File: src/rtl/lcg_stim_gen.sv
// LCG stimulus source: packs successive 32-bit LCG draws into a WIDTH-bit vector,
// one draw per cycle, and presents each vector on a valid/ready handshake.
module lcg_stim_gen #(
   parameter int unsigned WIDTH        = 261,
   parameter logic [31:0] DEFAULT_SEED = 32'd1338811290
) (
   input  logic             clk,
   input  logic             rst,
   input  logic             seed_load,
   input  logic [31:0]      seed_in,
   input  logic             start,
   input  logic [31:0]      num_vectors,
   output logic             out_valid,
   input  logic             out_ready,
   output logic [WIDTH-1:0] out_vec,
   output logic [31:0]      vec_idx,
   output logic             busy,
   output logic             done
);

   localparam int unsigned NW    = (WIDTH + 31) / 32;
   localparam int unsigned LastW = WIDTH - 32 * (NW - 1);
   localparam int unsigned KW    = (NW > 1) ? $clog2(NW) : 1;

   localparam logic [1:0] StIdle  = 2'd0;
   localparam logic [1:0] StFill  = 2'd1;
   localparam logic [1:0] StValid = 2'd2;
   localparam logic [1:0] StDone  = 2'd3;

   logic [1:0]       state_q, state_d;
   logic [KW-1:0]    k_q, k_d;
   logic [31:0]      lcg_q, lcg_d;
   logic [31:0]      count_q, count_d;
   logic [31:0]      idx_q, idx_d;
   logic [WIDTH-1:0] vec_q, vec_d;
   logic [31:0]      lcg_step;

   // Only the low 32 bits of the product are kept.
   assign lcg_step = lcg_q * 32'h41C64E6D + 32'h0000_3039;

   always_comb begin
      state_d = state_q;
      k_d     = k_q;
      lcg_d   = lcg_q;
      count_d = count_q;
      idx_d   = idx_q;
      vec_d   = vec_q;
      case (state_q)
         StIdle, StDone: begin
            if (seed_load) lcg_d = seed_in;
            if (start) begin
               count_d = num_vectors;
               idx_d   = '0;
               k_d     = '0;
               state_d = (num_vectors == '0) ? StDone : StFill;
            end
         end
         StFill: begin
            lcg_d = lcg_step;
            for (int w = 0; w < int'(NW) - 1; w++) begin
               if (k_q == KW'(w)) vec_d[32*w +: 32] = lcg_step;
            end
            // The last word is truncated to the bits that fit in WIDTH.
            if (k_q == KW'(NW - 1)) begin
               vec_d[WIDTH-1 -: LastW] = lcg_step[LastW-1:0];
               state_d = StValid;
            end else begin
               k_d = k_q + KW'(1);
            end
         end
         StValid: begin
            if (out_ready) begin
               if (idx_q + 32'd1 == count_q) begin
                  state_d = StDone;
               end else begin
                  idx_d   = idx_q + 32'd1;
                  k_d     = '0;
                  state_d = StFill;
               end
            end
         end
         default: state_d = StIdle;
      endcase
   end

   always_ff @(posedge clk) begin
      if (rst) begin
         state_q <= StIdle;
         k_q     <= '0;
         lcg_q   <= DEFAULT_SEED;
         count_q <= '0;
         idx_q   <= '0;
         vec_q   <= '0;
      end else begin
         state_q <= state_d;
         k_q     <= k_d;
         lcg_q   <= lcg_d;
         count_q <= count_d;
         idx_q   <= idx_d;
         vec_q   <= vec_d;
      end
   end

   assign out_valid = (state_q == StValid);
   assign busy      = (state_q == StFill) || (state_q == StValid);
   assign done      = (state_q == StDone);
   assign out_vec   = vec_q;
   assign vec_idx   = idx_q;

endmodule

File: config.mk
export PLATFORM = ihp-sg13g2
export DESIGN_NAME = lcg_stim_gen
export DESIGN_NICKNAME = d
export VERILOG_FILES = /design/src/rtl/lcg_stim_gen.sv
export SDC_FILE = /design/constraint.sdc
export NUM_CORES = 1
export LEC_CHECK = 0
export BUFFER_PORTS_ARGS = -buffer_cell sg13g2_buf_2
export CORE_AREA = 18 18 348 351
export CTS_CLUSTER_SIZE = 7
export DETAILED_ROUTE_END_ITERATION = 7
export DIE_AREA = 0 0 366 369
export PLACE_DENSITY_LB_ADDON = 0.05
export SYNTH_ARGS = -nofsm -noshare
export SYNTH_HDL_FRONTEND = slang
export SYNTH_SLANG_ARGS = --single-unit
File: constraint.sdc
create_clock -name clk -period 4.58 [get_ports clk]
set_input_delay 0.458 -clock clk [delete_from_list [all_inputs] [get_ports clk]]
set_output_delay 0.458 -clock clk [all_outputs]
set_load 0.05 [all_outputs]
* After elaboration in Yosys (flattened, before gate mapping)
Index checks and enable logic that the tools add are counted. Widths: inputs -> output; s select.
Word-level totals: memories 0, word-level logic and storage cells 74, memory bits (writable) 0, output and inout bits 296, latch bits 0, memory bits (read-only) 0, flip-flop bits (word level) 363, bits of input ports 69
Cells by class: shift operators 0, reduce and logical (&&, ||, !) cells 21, equal/unequal tests 18, divide/modulo/power cells 0, mux-type cells 17, add/sub/neg operators 3, multiply operators 1, order comparisons 0, bitwise logic cells 0
Operator list (number):
- $mux 32 | 4
- $pmux 32 s2 | 2
- $add 32x1->32 const B | 1
- $add 32x14->32 const B | 1
- $eq 32x32->1 | 1
- $logic_not 32->1 | 1
- $mul 32x31->32 const B | 1
- $reduce_and 2->1 | 11
- $eq 4x3->1 const B | 4
- $mux 4 | 4
- $pmux 4 s3 | 1
- $mux 2 | 5
- $ne 2x2->1 const B | 5
- $eq 4x2->1 const B | 2
- $reduce_and 4->1 | 2
- $pmux 2 s3 | 1
- $add 4x1->4 const B | 1
- $eq 2x2->1 const B | 2
- $eq 4x1->1 const B | 1
- $eq 4x4->1 const B | 1
- $logic_not 4->1 | 1
- $reduce_bool 2->1 | 2
- $reduce_and 3->1 | 1
- $eq 2x1->1 const B | 1
- other kinds (4) | 4

* Depth between registers and ports, before layout
Gate-level depths: netlist of run 1.
word-level depth 5, depth in mapped cells 36, gate-level depth less buffers 23

* Least setup slack after synthesis of run 1
Ideal clock, no wire load.
path type flip-flop to flip-flop, start register idx_q[1], in the netlist vec_idx[1], end register idx_q[25], in the netlist vec_idx[25], buffers on the path 12, required time 4.454 ns, arrival time 3.543 ns, stages on the path, launching flop included 35, period minus slack after synthesis 3.669 ns, path slack 0.911 ns, setup time 0.126 ns, cell sequence dfrbpq_1 -> buf_4 -> and3_1 -> buf_2 -> and4_1 -> buf_4 -> nand2_2 -> nor3_2 -> nand2_2 -> nor3_2 -> buf_8 -> and3_1 -> buf_4 -> and3_1 -> buf_2 -> nand2_1 -> buf_4 -> nor2_2 -> nand3_1 -> buf_4 -> nor2_1 -> and2_1 -> buf_2 -> nand2_1 -> buf_4 -> nor2_1 -> nand2_2 -> xnor2_1 -> nand3_1 -> nand2_1 -> buf_8 -> nor2_2 -> buf_8 -> nand4_1 -> a21oi_1
On the way: cells in the longest elaborated chain, start to end 4, elaborated cells on any way between the ends 7, those cells by class 1 x add/sub; 2 x eq/ne; 3 x mux; 1 x reduce/logical
RTL lines:
- start, declared | line 34 | logic [31:0] idx_q, idx_d;
- start signal, assigned | line 99 | idx_q <= idx_d;
- $add 32x1->32 (*) | line 73, 76
- $eq 32x32->1 or $mux 32 (tied branches) | line 73 | if (idx_q + 32'd1 == count_q) begin
- $ne 2x2->1 (no source line) or $mux 32 (tied branches)
- $reduce_and 4->1 (no source line) or $pmux 32 s2 (tied branches)
Mark *: on every way between the ends. The rest lies on a longest branch, timed or not. The select of a mux whose other input is x is not followed. A chain may end at the register's enable or synchronous reset.

* Worst setup path after layout of run 1
start register lcg_q[9], end register vec_q[220], in the netlist out_vec[220]
On the way: cells in the longest elaborated chain, start to end 2
RTL lines:
- start, declared | line 32 | logic [31:0] lcg_q, lcg_d;
- start signal, assigned | line 97 | lcg_q <= lcg_d;
- $mul 32x31->32 | line 39 | assign lcg_step = lcg_q * 32'h41C64E6D + 32'h0000_3039;
- $add 32x14->32 | line 39
- end signal, assigned | line 100 | vec_q <= vec_d;
- end, declared | line 35 | logic [WIDTH-1:0] vec_q, vec_d;
No other way between the ends.

==> flow_summary_export.csv, run 1 <==
group,metric,value,unit
place,detailedPlace.worstSlack,0.132,ns
logic_synthesis,seq_area_frac_synth,30.4,%
logic_synthesis,largest_family_of_logic_cells_by_synthesized_area,"simple AND/OR/NAND/NOR gates",
critical_path,worstSetupEndpointType,"register",
logic_synthesis,avg_inst_size_synth,12.9,µm²
finish,syn_to_final_growth,12.8,%
critical_path,worst_ep_required_time,4.75,ns
floorplan,standard_cell_rows,87,
logic_synthesis,synth_top_area_share,30.4,%
grt,grt_antenna_before_repair,0,
logic_synthesis,synth_cell_type_count,44,
grt,grt_first_pass_wirelength,237,mm
timing,max_freq,0.229,GHz
routing,route.detailed.drc,0,
logic_synthesis,netlist_instances,4539,
critical_path,timing.setup.critical_path_class,"register to register",
finish,count_of_inserted_antenna_diode_cells,0,
place,weighted_congestion_reported_at_the_end_of_routability_driven_placement,0.605,
finish,final_area,65900,µm²
finish,num-fill-cells,6206,
logic_synthesis,yosysTopAreaCell,"dfrbpq_1",
critical_path,critical_path.most_common_cell,"o21ai_1",
routing,vias_per_cell,6.23,
outcome,run_status,"complete, no violations",
hold_path,holdCritPathClass,"register to register",
critical_path,worst_stage_delay_on_the_critical_path,0.30,ns
logic_synthesis,ys_warn_count,1,
logic_synthesis,synthXorXnorAreaFrac,11.6,%
grt,grt_max_degree,9,
timing,slew-limit-headroom,76.3,%
routing,routed_wirelength_normalized_by_instance_count,30.7,µm
critical_path,timing.critical_path.from_type,"register",
finish,final_core_util,60.8,%
clocking,max-clock-path-buffers,3,
timing,report.final.slew_viol_count,0,
routing,firstDrtPassIters,5,
timing,fin_tns_setup,0,ns
routing,count_of_vias_placed_by_the_detailed_router,33200,
place,dp_hpwl,135,mm
floorplan,floorplan.core_area,108000,µm²
timing,final_setup_violation_count,0,
critical_path,cp_data_arrival_time,4.55,ns
place,port_buffers,364,
routing,metal3_wire_length,75.8,mm
floorplan,ios,365,
timing,tightest_slew,0.595,ns
clocking,cts_tree,"done",
logic_synthesis,synth-compound-area-share,18.1,%
logic_synthesis,syn-cell-area,58400,µm²
clocking,clkSlewWorstSetupHoldPaths,0.03,ns
logic_synthesis,prevailing_post_synth_register_cell,"dfrbpq_1",
logic_synthesis,post_synth_mux_area_share,1.06,%
clocking,clock_tree.root_cell,"buf_16",
logic_synthesis,yosys.area_share.simple,28.6,%
logic_synthesis,postSynthRegisterBits,363,
grt,grt.total_usage,15.2,%
timing,finalWorstSetupSlack,0.206,ns
routing,drt-total-wl,164,mm
timing,finalCritPeriodShare,95.5,%
clocking,cts.sinks,363,
floorplan,well_tap_count,0,
floorplan,die_width,366,µm
critical_path,worst-path-max-fanout,8,
finish,design.final.nets,5393,
floorplan,start_util,53.9,%
critical_path,crit_slowest_cell,"dfrbpq_1",
routing,route.metal4.wl,10.6,mm
grt,global_route.overflow_total,0,
logic_synthesis,post_synth_most_frequent_cells,"nor2_1, nand2_1, a21oi_1, xnor2_1, dfrbpq_1",
finish,drive_above_1_share,11.3,%
timing,finalWorstPathRequiredPeriod,4.37,ns
timing,clock-skew-final,0.0226,ns
floorplan,floorplan.die.height,369,µm
floorplan,floorplan_die_area,135000,µm²
timing,report.final.hold_viol_count,0,
routing,wl_metal2,77.1,mm
place,place_area,62400,µm²
routing,drtIter0Drc,2474,
run,timing.max_cap.violations,0,
clocking,cts-buffers-inserted,61,
logic_synthesis,synthMostInstantiatedCell,"nor2_1",
clocking,htree_num_levels,3,
routing,post_detailed_route_count_of_antenna_violating_nets,0,
logic_synthesis,yosys-top-cells-area,"dfrbpq_1, xnor2_1, nor2_1",
grt,via_count_of_the_first_global_routing_pass,31700,
clocking,clk_latency,0.31,ns
timing,drv_fanout,0,
per-layer routing:
| layer | up-vias | track usage [%] | share of wire [%] |
|---|---|---|---|
| Metal3 | 1219 | 25.7 | 46 |
| Metal4 | 34 | 1.08 | 6.4 |
| Metal5 | - | 0.0533 | 0.21 |
| Metal2 | 15400 | 34.9 | 47 |
| Metal1 | 16500 | - | - |
through the flow:
step	hold WS (ns)	cells
2_1_floorplan	0.285	4901
3_3_place_gp	0.289	5202
3_5_place_dp	0.292	5202
4_1_cts	0.275	5268
5_1_grt	0.268	5327
6_report	0.296	5327
registers in the layout, indices dropped and copies added, names as in the netlist:
| signal | flops |
|---|---|
| out_vec | 261 |
| count_q | 32 |
| lcg_q | 32 |
| vec_idx | 32 |
| k_q | 4 |
| state_q | 2 |
critical path: cells and delay by family, from the launching register on:
family | cells | cell delay, ns
AND/OR/NAND/NOR | 6 | 0.77
AO/OA/AOI/OAI | 12 | 1.60
XOR/XNOR | 5 | 0.83
buffers and inverters | 5 | 0.70
flip-flops | 1 | 0.30
logic make-up after synthesis:
logic type | Yosys count
buffers and inverters | 607
other | 1
XOR/XNOR | 469
multiplexers | 33
AND/OR/NAND/NOR | 1999
AO/OA/AOI/OAI | 1067
flip-flops | 363
cell type report:
cell class	instances	area (µm²)	share of cell area (%)
clock buffers	65	2950	4.47
clock inverters	1	5.44	0.00826
inverters	68	405	0.614
multi-input cells	3568	34800	52.7
flip-flops and latches	363	17800	27.0
tie cells	363	2630	4.00
repair buffers	899	7370	11.2
repair_timing:
action                                  CTS  global route
resized for setup                         0            36
endpoints found under the setup margin    0           122
setup buffers                             0            59
hold buffers                              0             0
worst paths after layout:
| kind | slack (ns) | depth (start not counted) | startpoint | to |
|---|---|---|---|---|
| setup / recovery | 0.21 | 28 | lcg_q[9] | out_vec[220] |
| hold reg to reg | 0.30 | 2 | out_vec[122] | out_vec[122] |
| setup reg to reg | 0.21 | 28 | lcg_q[9] | out_vec[220] |
| hold / removal | 0.30 | 2 | out_vec[122] | out_vec[122] |
layout by cell type, fill, tap and decap left out, drive strengths merged:
| cell type | synthesis | routed |
|---|---|---|
| a21o | 102 | 102 |
| a21oi | 456 | 456 |
| a221oi | 39 | 39 |
| a22oi | 109 | 109 |
| and2 | 110 | 110 |
| and3 | 31 | 31 |
| and4 | 16 | 16 |
| buf | 539 | 964 |
| dfrbpq | 363 | 363 |
| inv | 68 | 69 |
| mux2 | 32 | 32 |
| mux4 | 1 | 1 |
| nand2 | 498 | 498 |
| nand2b | 113 | 113 |
| nand3 | 122 | 122 |
| nand3b | 21 | 21 |
| nand4 | 35 | 35 |
| nor2 | 702 | 702 |
| nor2b | 97 | 97 |
| nor3 | 161 | 161 |
| nor4 | 24 | 24 |
| o21ai | 361 | 361 |
| or2 | 33 | 33 |
| or3 | 27 | 27 |
| or4 | 9 | 9 |
| tiehi | 1 | 363 |
| xnor2 | 369 | 369 |
| xor2 | 100 | 100 |
Power of run 1 is left out: the tool's default activity adds up to more than one toggle a clock period on the data nets, which glitch-free logic cannot reach.
==> run 2, diff against run 1 <==
- BUFFER_PORTS_ARGS: -buffer_cell sg13g2_buf_2 -> unset
- DONT_BUFFER_PORTS: unset -> 1
==> run 2 against run 1 <==
  * Critical path depth fell by 1
  * Worst hold slack got worse by 0.049 ns
  * Core utilization fell by 3.2 points
  * Global-route usage fell by 0.36 points
  * Sequential share of layout area rose by 1.5 points
==> flow_summary_export.csv, run 2 (synthesized netlist as in run 1, its figures left out) <==
group,metric,value,unit
outcome,run_status,"complete, no violations",
clocking,cts_tree,"done",
timing,report.final.hold_viol_count,0,
timing,setup_repair_after_global_routing_missed_its_margin,"yes",
routing,count_of_vias_placed_by_the_detailed_router,31800,
floorplan,well_tap_count,0,
routing,post_detailed_route_count_of_antenna_violating_nets,0,
critical_path,worst_ep_required_time,4.76,ns
hold_path,holdCritPathClass,"input port to register",
finish,largest_reg_flops,261,
clocking,htree_num_levels,3,
timing,tightest_slew,0.871,ns
routing,routed_wirelength_normalized_by_instance_count,32.3,µm
place,place_area,58800,µm²
timing,max_freq,0.232,GHz
routing,route.detailed.drc,0,
timing,slew-limit-headroom,65.2,%
timing,finalWorstPathRequiredPeriod,4.32,ns
place,port_buffers,0,
critical_path,timing.setup.critical_path_class,"register to register",
grt,grt.total_usage,14.9,%
floorplan,floorplan.core_area,108000,µm²
critical_path,worst-r2r-setup-slack,0.26,ns
grt,grt_max_degree,324,
clocking,clkSlewWorstSetupHoldPaths,0.03,ns
routing,firstDrtPassIters,5,
clocking,cts-buffers-inserted,61,
routing,wl_metal2,75.8,mm
clocking,max-clock-path-buffers,3,
floorplan,floorplan.die.height,369,µm
finish,design.final.nets,4997,
clocking,cts.sinks,363,
finish,count_of_inserted_antenna_diode_cells,0,
floorplan,floorplan_die_area,135000,µm²
timing,finalCritPeriodShare,94.3,%
timing,clock-skew-final,0.0212,ns
grt,global_route.overflow_total,0,
grt,grt_antenna_before_repair,0,
grt,via_count_of_the_first_global_routing_pass,29900,
finish,layout_commonest_cell,"nor2_1",
critical_path,cp_data_arrival_time,4.49,ns
routing,route.metal4.wl,9.48,mm
grt,grt_first_pass_wirelength,230,mm
routing,drtIter0Drc,2490,
clocking,clk_latency,0.31,ns
routing,drt-total-wl,159,mm
critical_path,worst-path-max-fanout,8,
finish,final_area,62400,µm²
floorplan,ios,365,
finish,drive_above_1_share,4.87,%
timing,report.final.slew_viol_count,0,
floorplan,start_util,53.9,%
place,weighted_congestion_reported_at_the_end_of_routability_driven_placement,0.593,
critical_path,worstSetupEndpointType,"register",
clocking,clock_tree.root_cell,"buf_16",
place,dp_hpwl,129,mm
run,timing.max_cap.violations,0,
routing,metal3_wire_length,73.8,mm
floorplan,standard_cell_rows,87,
finish,syn_to_final_growth,6.78,%
timing,drv_fanout,0,
routing,vias_per_cell,6.45,
floorplan,die_width,366,µm
finish,mostFrequentLayoutCells,"nor2_1, nand2_1, a21oi_1",
critical_path,timing.critical_path.from_type,"register",
timing,final_setup_violation_count,0,
==> run 2: changes by cell type in the layout (fill, tap and decap cells not counted), sizes merged <==
cell  previous run  this run
buf            964       568
==> run 2: stage by stage <==
step / setup WS (ns) / TNS (ns) / hold WS [ns] / cells / utilization (%)
after global placement: 0.230 / 0 / 0.293 / 4801 / 54.2
after global routing: -0.0297 / -0.106 / 0.183 / 4931 / 57.5
after CTS: 0.0922 / 0 / 0.185 / 4867 / 57.0
after detailed placement: 0.176 / 0 / 0.300 / 4801 / 54.2
final: 0.262 / 0 / 0.248 / 4931 / 57.5
after floorplan: 0.911 / 0 / 0.285 / 4901 / -
==> run 2: path summary, 6_finish.rpt <==
kind / end / startpoint / cells past startpoint
min: out_vec[192] / rst / 1
min reg2reg: count_q[31] / count_q[31] / 2
max: out_vec[124] / lcg_q[5] / 27
max reg2reg: out_vec[124] / lcg_q[5] / 27
==> run 2: timing repair <==
item | CTS | global route
setup buffers | 0 | 64
hold buffers | 0 | 0
endpoints found under the setup margin | 0 | 90
resized for setup | 0 | 36
==> run 2: routing by layer <==
layer	track usage (%)	up-vias	part of all wire (%)
Metal1	-	15700	-
Metal2	34.5	14900	48
Metal3	25.2	1119	46
Metal4	0.612	22	6.0
Metal5	0	-	0.18
==> run 2: critical path, stage by stage, from the launching register on <==
cell and delay (ns):
dfrbpq_2 0.26, buf_2 0.16, buf_1 0.17, nor2b_1 0.15
buf_1 0.16, buf_1 0.19, nand4_1 0.18, nand3_1 0.15
nor2_1 0.12, buf_1 0.13, nor3_1 0.12, o21ai_1 0.08
a221oi_1 0.28, a221oi_1 0.24, nor4_2 0.24, nor2_2 0.08
a22oi_1 0.12, or2_1 0.12, a221oi_1 0.10, o21ai_1 0.18
buf_1 0.16, nand2b_1 0.09, a21oi_2 0.10, o21ai_1 0.08
xnor2_1 0.14, buf_2 0.16, o21ai_1 0.10, and2_1 0.12
==> run 2: area by class of cell <==
type                    count  area, µm²
clock inverters             1       5.44
fillers                  6268      46000
flip-flops and latches    363      17800
clock buffers              65       2950
tie cells                 363       2630
multi-input cells        3568      34800
inverters                  68        405
repair buffers            503       3870
Power of run 2 is left out for the same reason.
==> run 3, diff against run 2 <==
- CORE_AREA: 18 18 348 351 -> 18 18 365 368
- DIE_AREA: 0 0 366 369 -> 0 0 383 386
==> run 3 against run 2 <==
  * Cell count is 1.0% higher
  * Setup slack lost 0.0031 ns
  * Clock skew up 0.013 ns
  * Final area grew 1.2%
  * Sequential share of layout area is 0.31 points lower
  * Fmax about the same
  * Non-clock buffer count is 50 higher
  * Worst hold slack worse by 0.0046 ns
  * Register-to-register slack is essentially flat
==> flow_summary_export.csv, run 3 (synthesized netlist as in run 1, its figures left out) <==
group,metric,value,unit
critical_path,crit_slowest_cell,"dfrbpq_1",
grt,grt.total_usage,14.2,%
timing,tightest_slew,0.693,ns
floorplan,floorplan.die.height,386,µm
critical_path,worst-r2r-setup-slack,0.26,ns
critical_path,timing.reg2reg.worst_path_depth,30,
timing,slew-limit-headroom,72.4,%
critical_path,worst_ep_required_time,4.76,ns
routing,firstDrtPassIters,5,
hold_path,timing.hold.worst_endpoint,"out_vec[170]",
grt,grt_antenna_before_repair,0,
timing,max_freq,0.231,GHz
finish,layout_commonest_cell,"nor2_1",
floorplan,floorplan_die_area,148000,µm²
routing,routed_wirelength_normalized_by_instance_count,33.6,µm
timing,fin_tns_setup,0,ns
outcome,run_status,"complete, no violations",
routing,drtIter0Drc,2359,
timing,drv_fanout,0,
critical_path,worst_r2r_endpoint,"lcg_q[31]",
clocking,clock_tree.root_cell,"buf_16",
routing,maxUsedRoutingLayer,"Metal5",
finish,largest_reg_flops,261,
floorplan,floorplan.core_area,121000,µm²
floorplan,start_util,48.5,%
finish,final_core_util,52.4,%
clocking,htree_num_levels,3,
grt,via_count_of_the_first_global_routing_pass,30400,
timing,report.final.hold_viol_count,0,
hold_path,hold_path.startpoint,"rst",
grt,grt_max_degree,324,
hold_path,holdCritPathClass,"input port to register",
finish,design.final.nets,5047,
hold_path,whs_path_depth,1,
place,placed_cells_incl_taps,4793,
timing,clock-skew-final,0.0344,ns
clocking,clkSlewWorstSetupHoldPaths,0.03,ns
critical_path,critical_path.most_common_cell,"o21ai_1",
finish,mostFrequentLayoutCells,"nor2_1, nand2_1, a21oi_1",
finish,syn_to_final_growth,8.03,%
grt,global_route.overflow_total,0,
timing,report.final.slew_viol_count,0,
routing,metal3_wire_length,79.7,mm
critical_path,worst-path-max-fanout,8,
critical_path,worstSetupEndpointType,"register",
timing,finalWorstPathRequiredPeriod,4.32,ns
critical_path,timing.critical_path.from_type,"register",
routing,count_of_vias_placed_by_the_detailed_router,31900,
clocking,cts-buffers-inserted,61,
floorplan,standard_cell_rows,92,
critical_path,worst_stage_delay_on_the_critical_path,0.28,ns
routing,route.metal4.wl,8.43,mm
place,dp_hpwl,135,mm
timing,finalWorstSetupSlack,0.259,ns
clocking,cts_tree,"done",
floorplan,well_tap_count,0,
finish,finish.cell_count_without_fillers,4982,
clocking,cts.sinks,363,
routing,wl_metal2,78.8,mm
timing,final_setup_violation_count,0,
critical_path,r2r-start,"lcg_q[3]",
routing,vias_per_cell,6.41,
finish,drive_above_1_share,6.20,%
grt,grt_first_pass_wirelength,238,mm
clocking,ctsHoldBuffers,0,
routing,drt-total-wl,167,mm
critical_path,cp_data_arrival_time,4.50,ns
place,detailedPlace.worstSlack,0.0210,ns
timing,setup_repair_after_global_routing_missed_its_margin,"yes",
place,weighted_congestion_reported_at_the_end_of_routability_driven_placement,0.584,
clocking,max-clock-path-buffers,3,
place,port_buffers,0,
routing,route.detailed.drc,0,
timing,finalCritPeriodShare,94.3,%
critical_path,timing.setup.critical_path_class,"register to register",
floorplan,die_width,383,µm
routing,post_detailed_route_count_of_antenna_violating_nets,0,
clocking,clk_latency,0.32,ns
run,timing.max_cap.violations,0,
floorplan,ios,365,
run 3: repair_timing:
item                                    4_1_cts  5_1_grt
resized for setup                             1       92
setup buffers                                 2      120
endpoints found under the hold margin         0        0
endpoints found under the setup margin        7      128
pin swaps                                     0      110
run 3: worst max-delay path: cells and delay by family (launching register included):
kind / cells / cell delay, ns
AOI/OAI and AO/OA: 15 / 2.02
DFF: 1 / 0.28
xor gates and xnor gates: 1 / 0.10
and+or+nand+nor: 7 / 0.90
buffers and inverters: 7 / 0.88
run 3: area by class of cell:
class,instances,area [µm²]
antenna,1,5.44
clock buffer,65,2950
clock inverter,1,5.44
fill,7287,57400
inverter,68,401
multi-input combinational,3568,34800
sequential,363,17800
tie,363,2630
timing repair buffer,553,4500
run 3: how the worst max path moves through the flow:
stage,from,end,cells past startpoint
after global routing,lcg_q[10],out_vec[223],26
after floorplan,vec_idx[1],vec_idx[25],34
after CTS,lcg_q[8],out_vec[223],27
final,lcg_q[3],lcg_q[31],30
after detailed placement,lcg_q[5],out_vec[255],28
after global placement,lcg_q[3],out_vec[223],26
run 3: stage by stage:
stage,hold WS (ns),cell area [µm²]
after detailed placement,0.301,58800
final,0.243,63100
after floorplan,0.285,61100
after global routing,0.181,63100
after global placement,0.298,58800
after CTS,0.180,61800
run 3: routing by layer:
metal   track usage, %  vias to the layer above
Metal1               -                    15800
Metal2            32.5                    15000
Metal3            24.6                     1083
Metal4           0.365                       30
Metal5               0                        -
Power of run 3 is left out for the same reason.
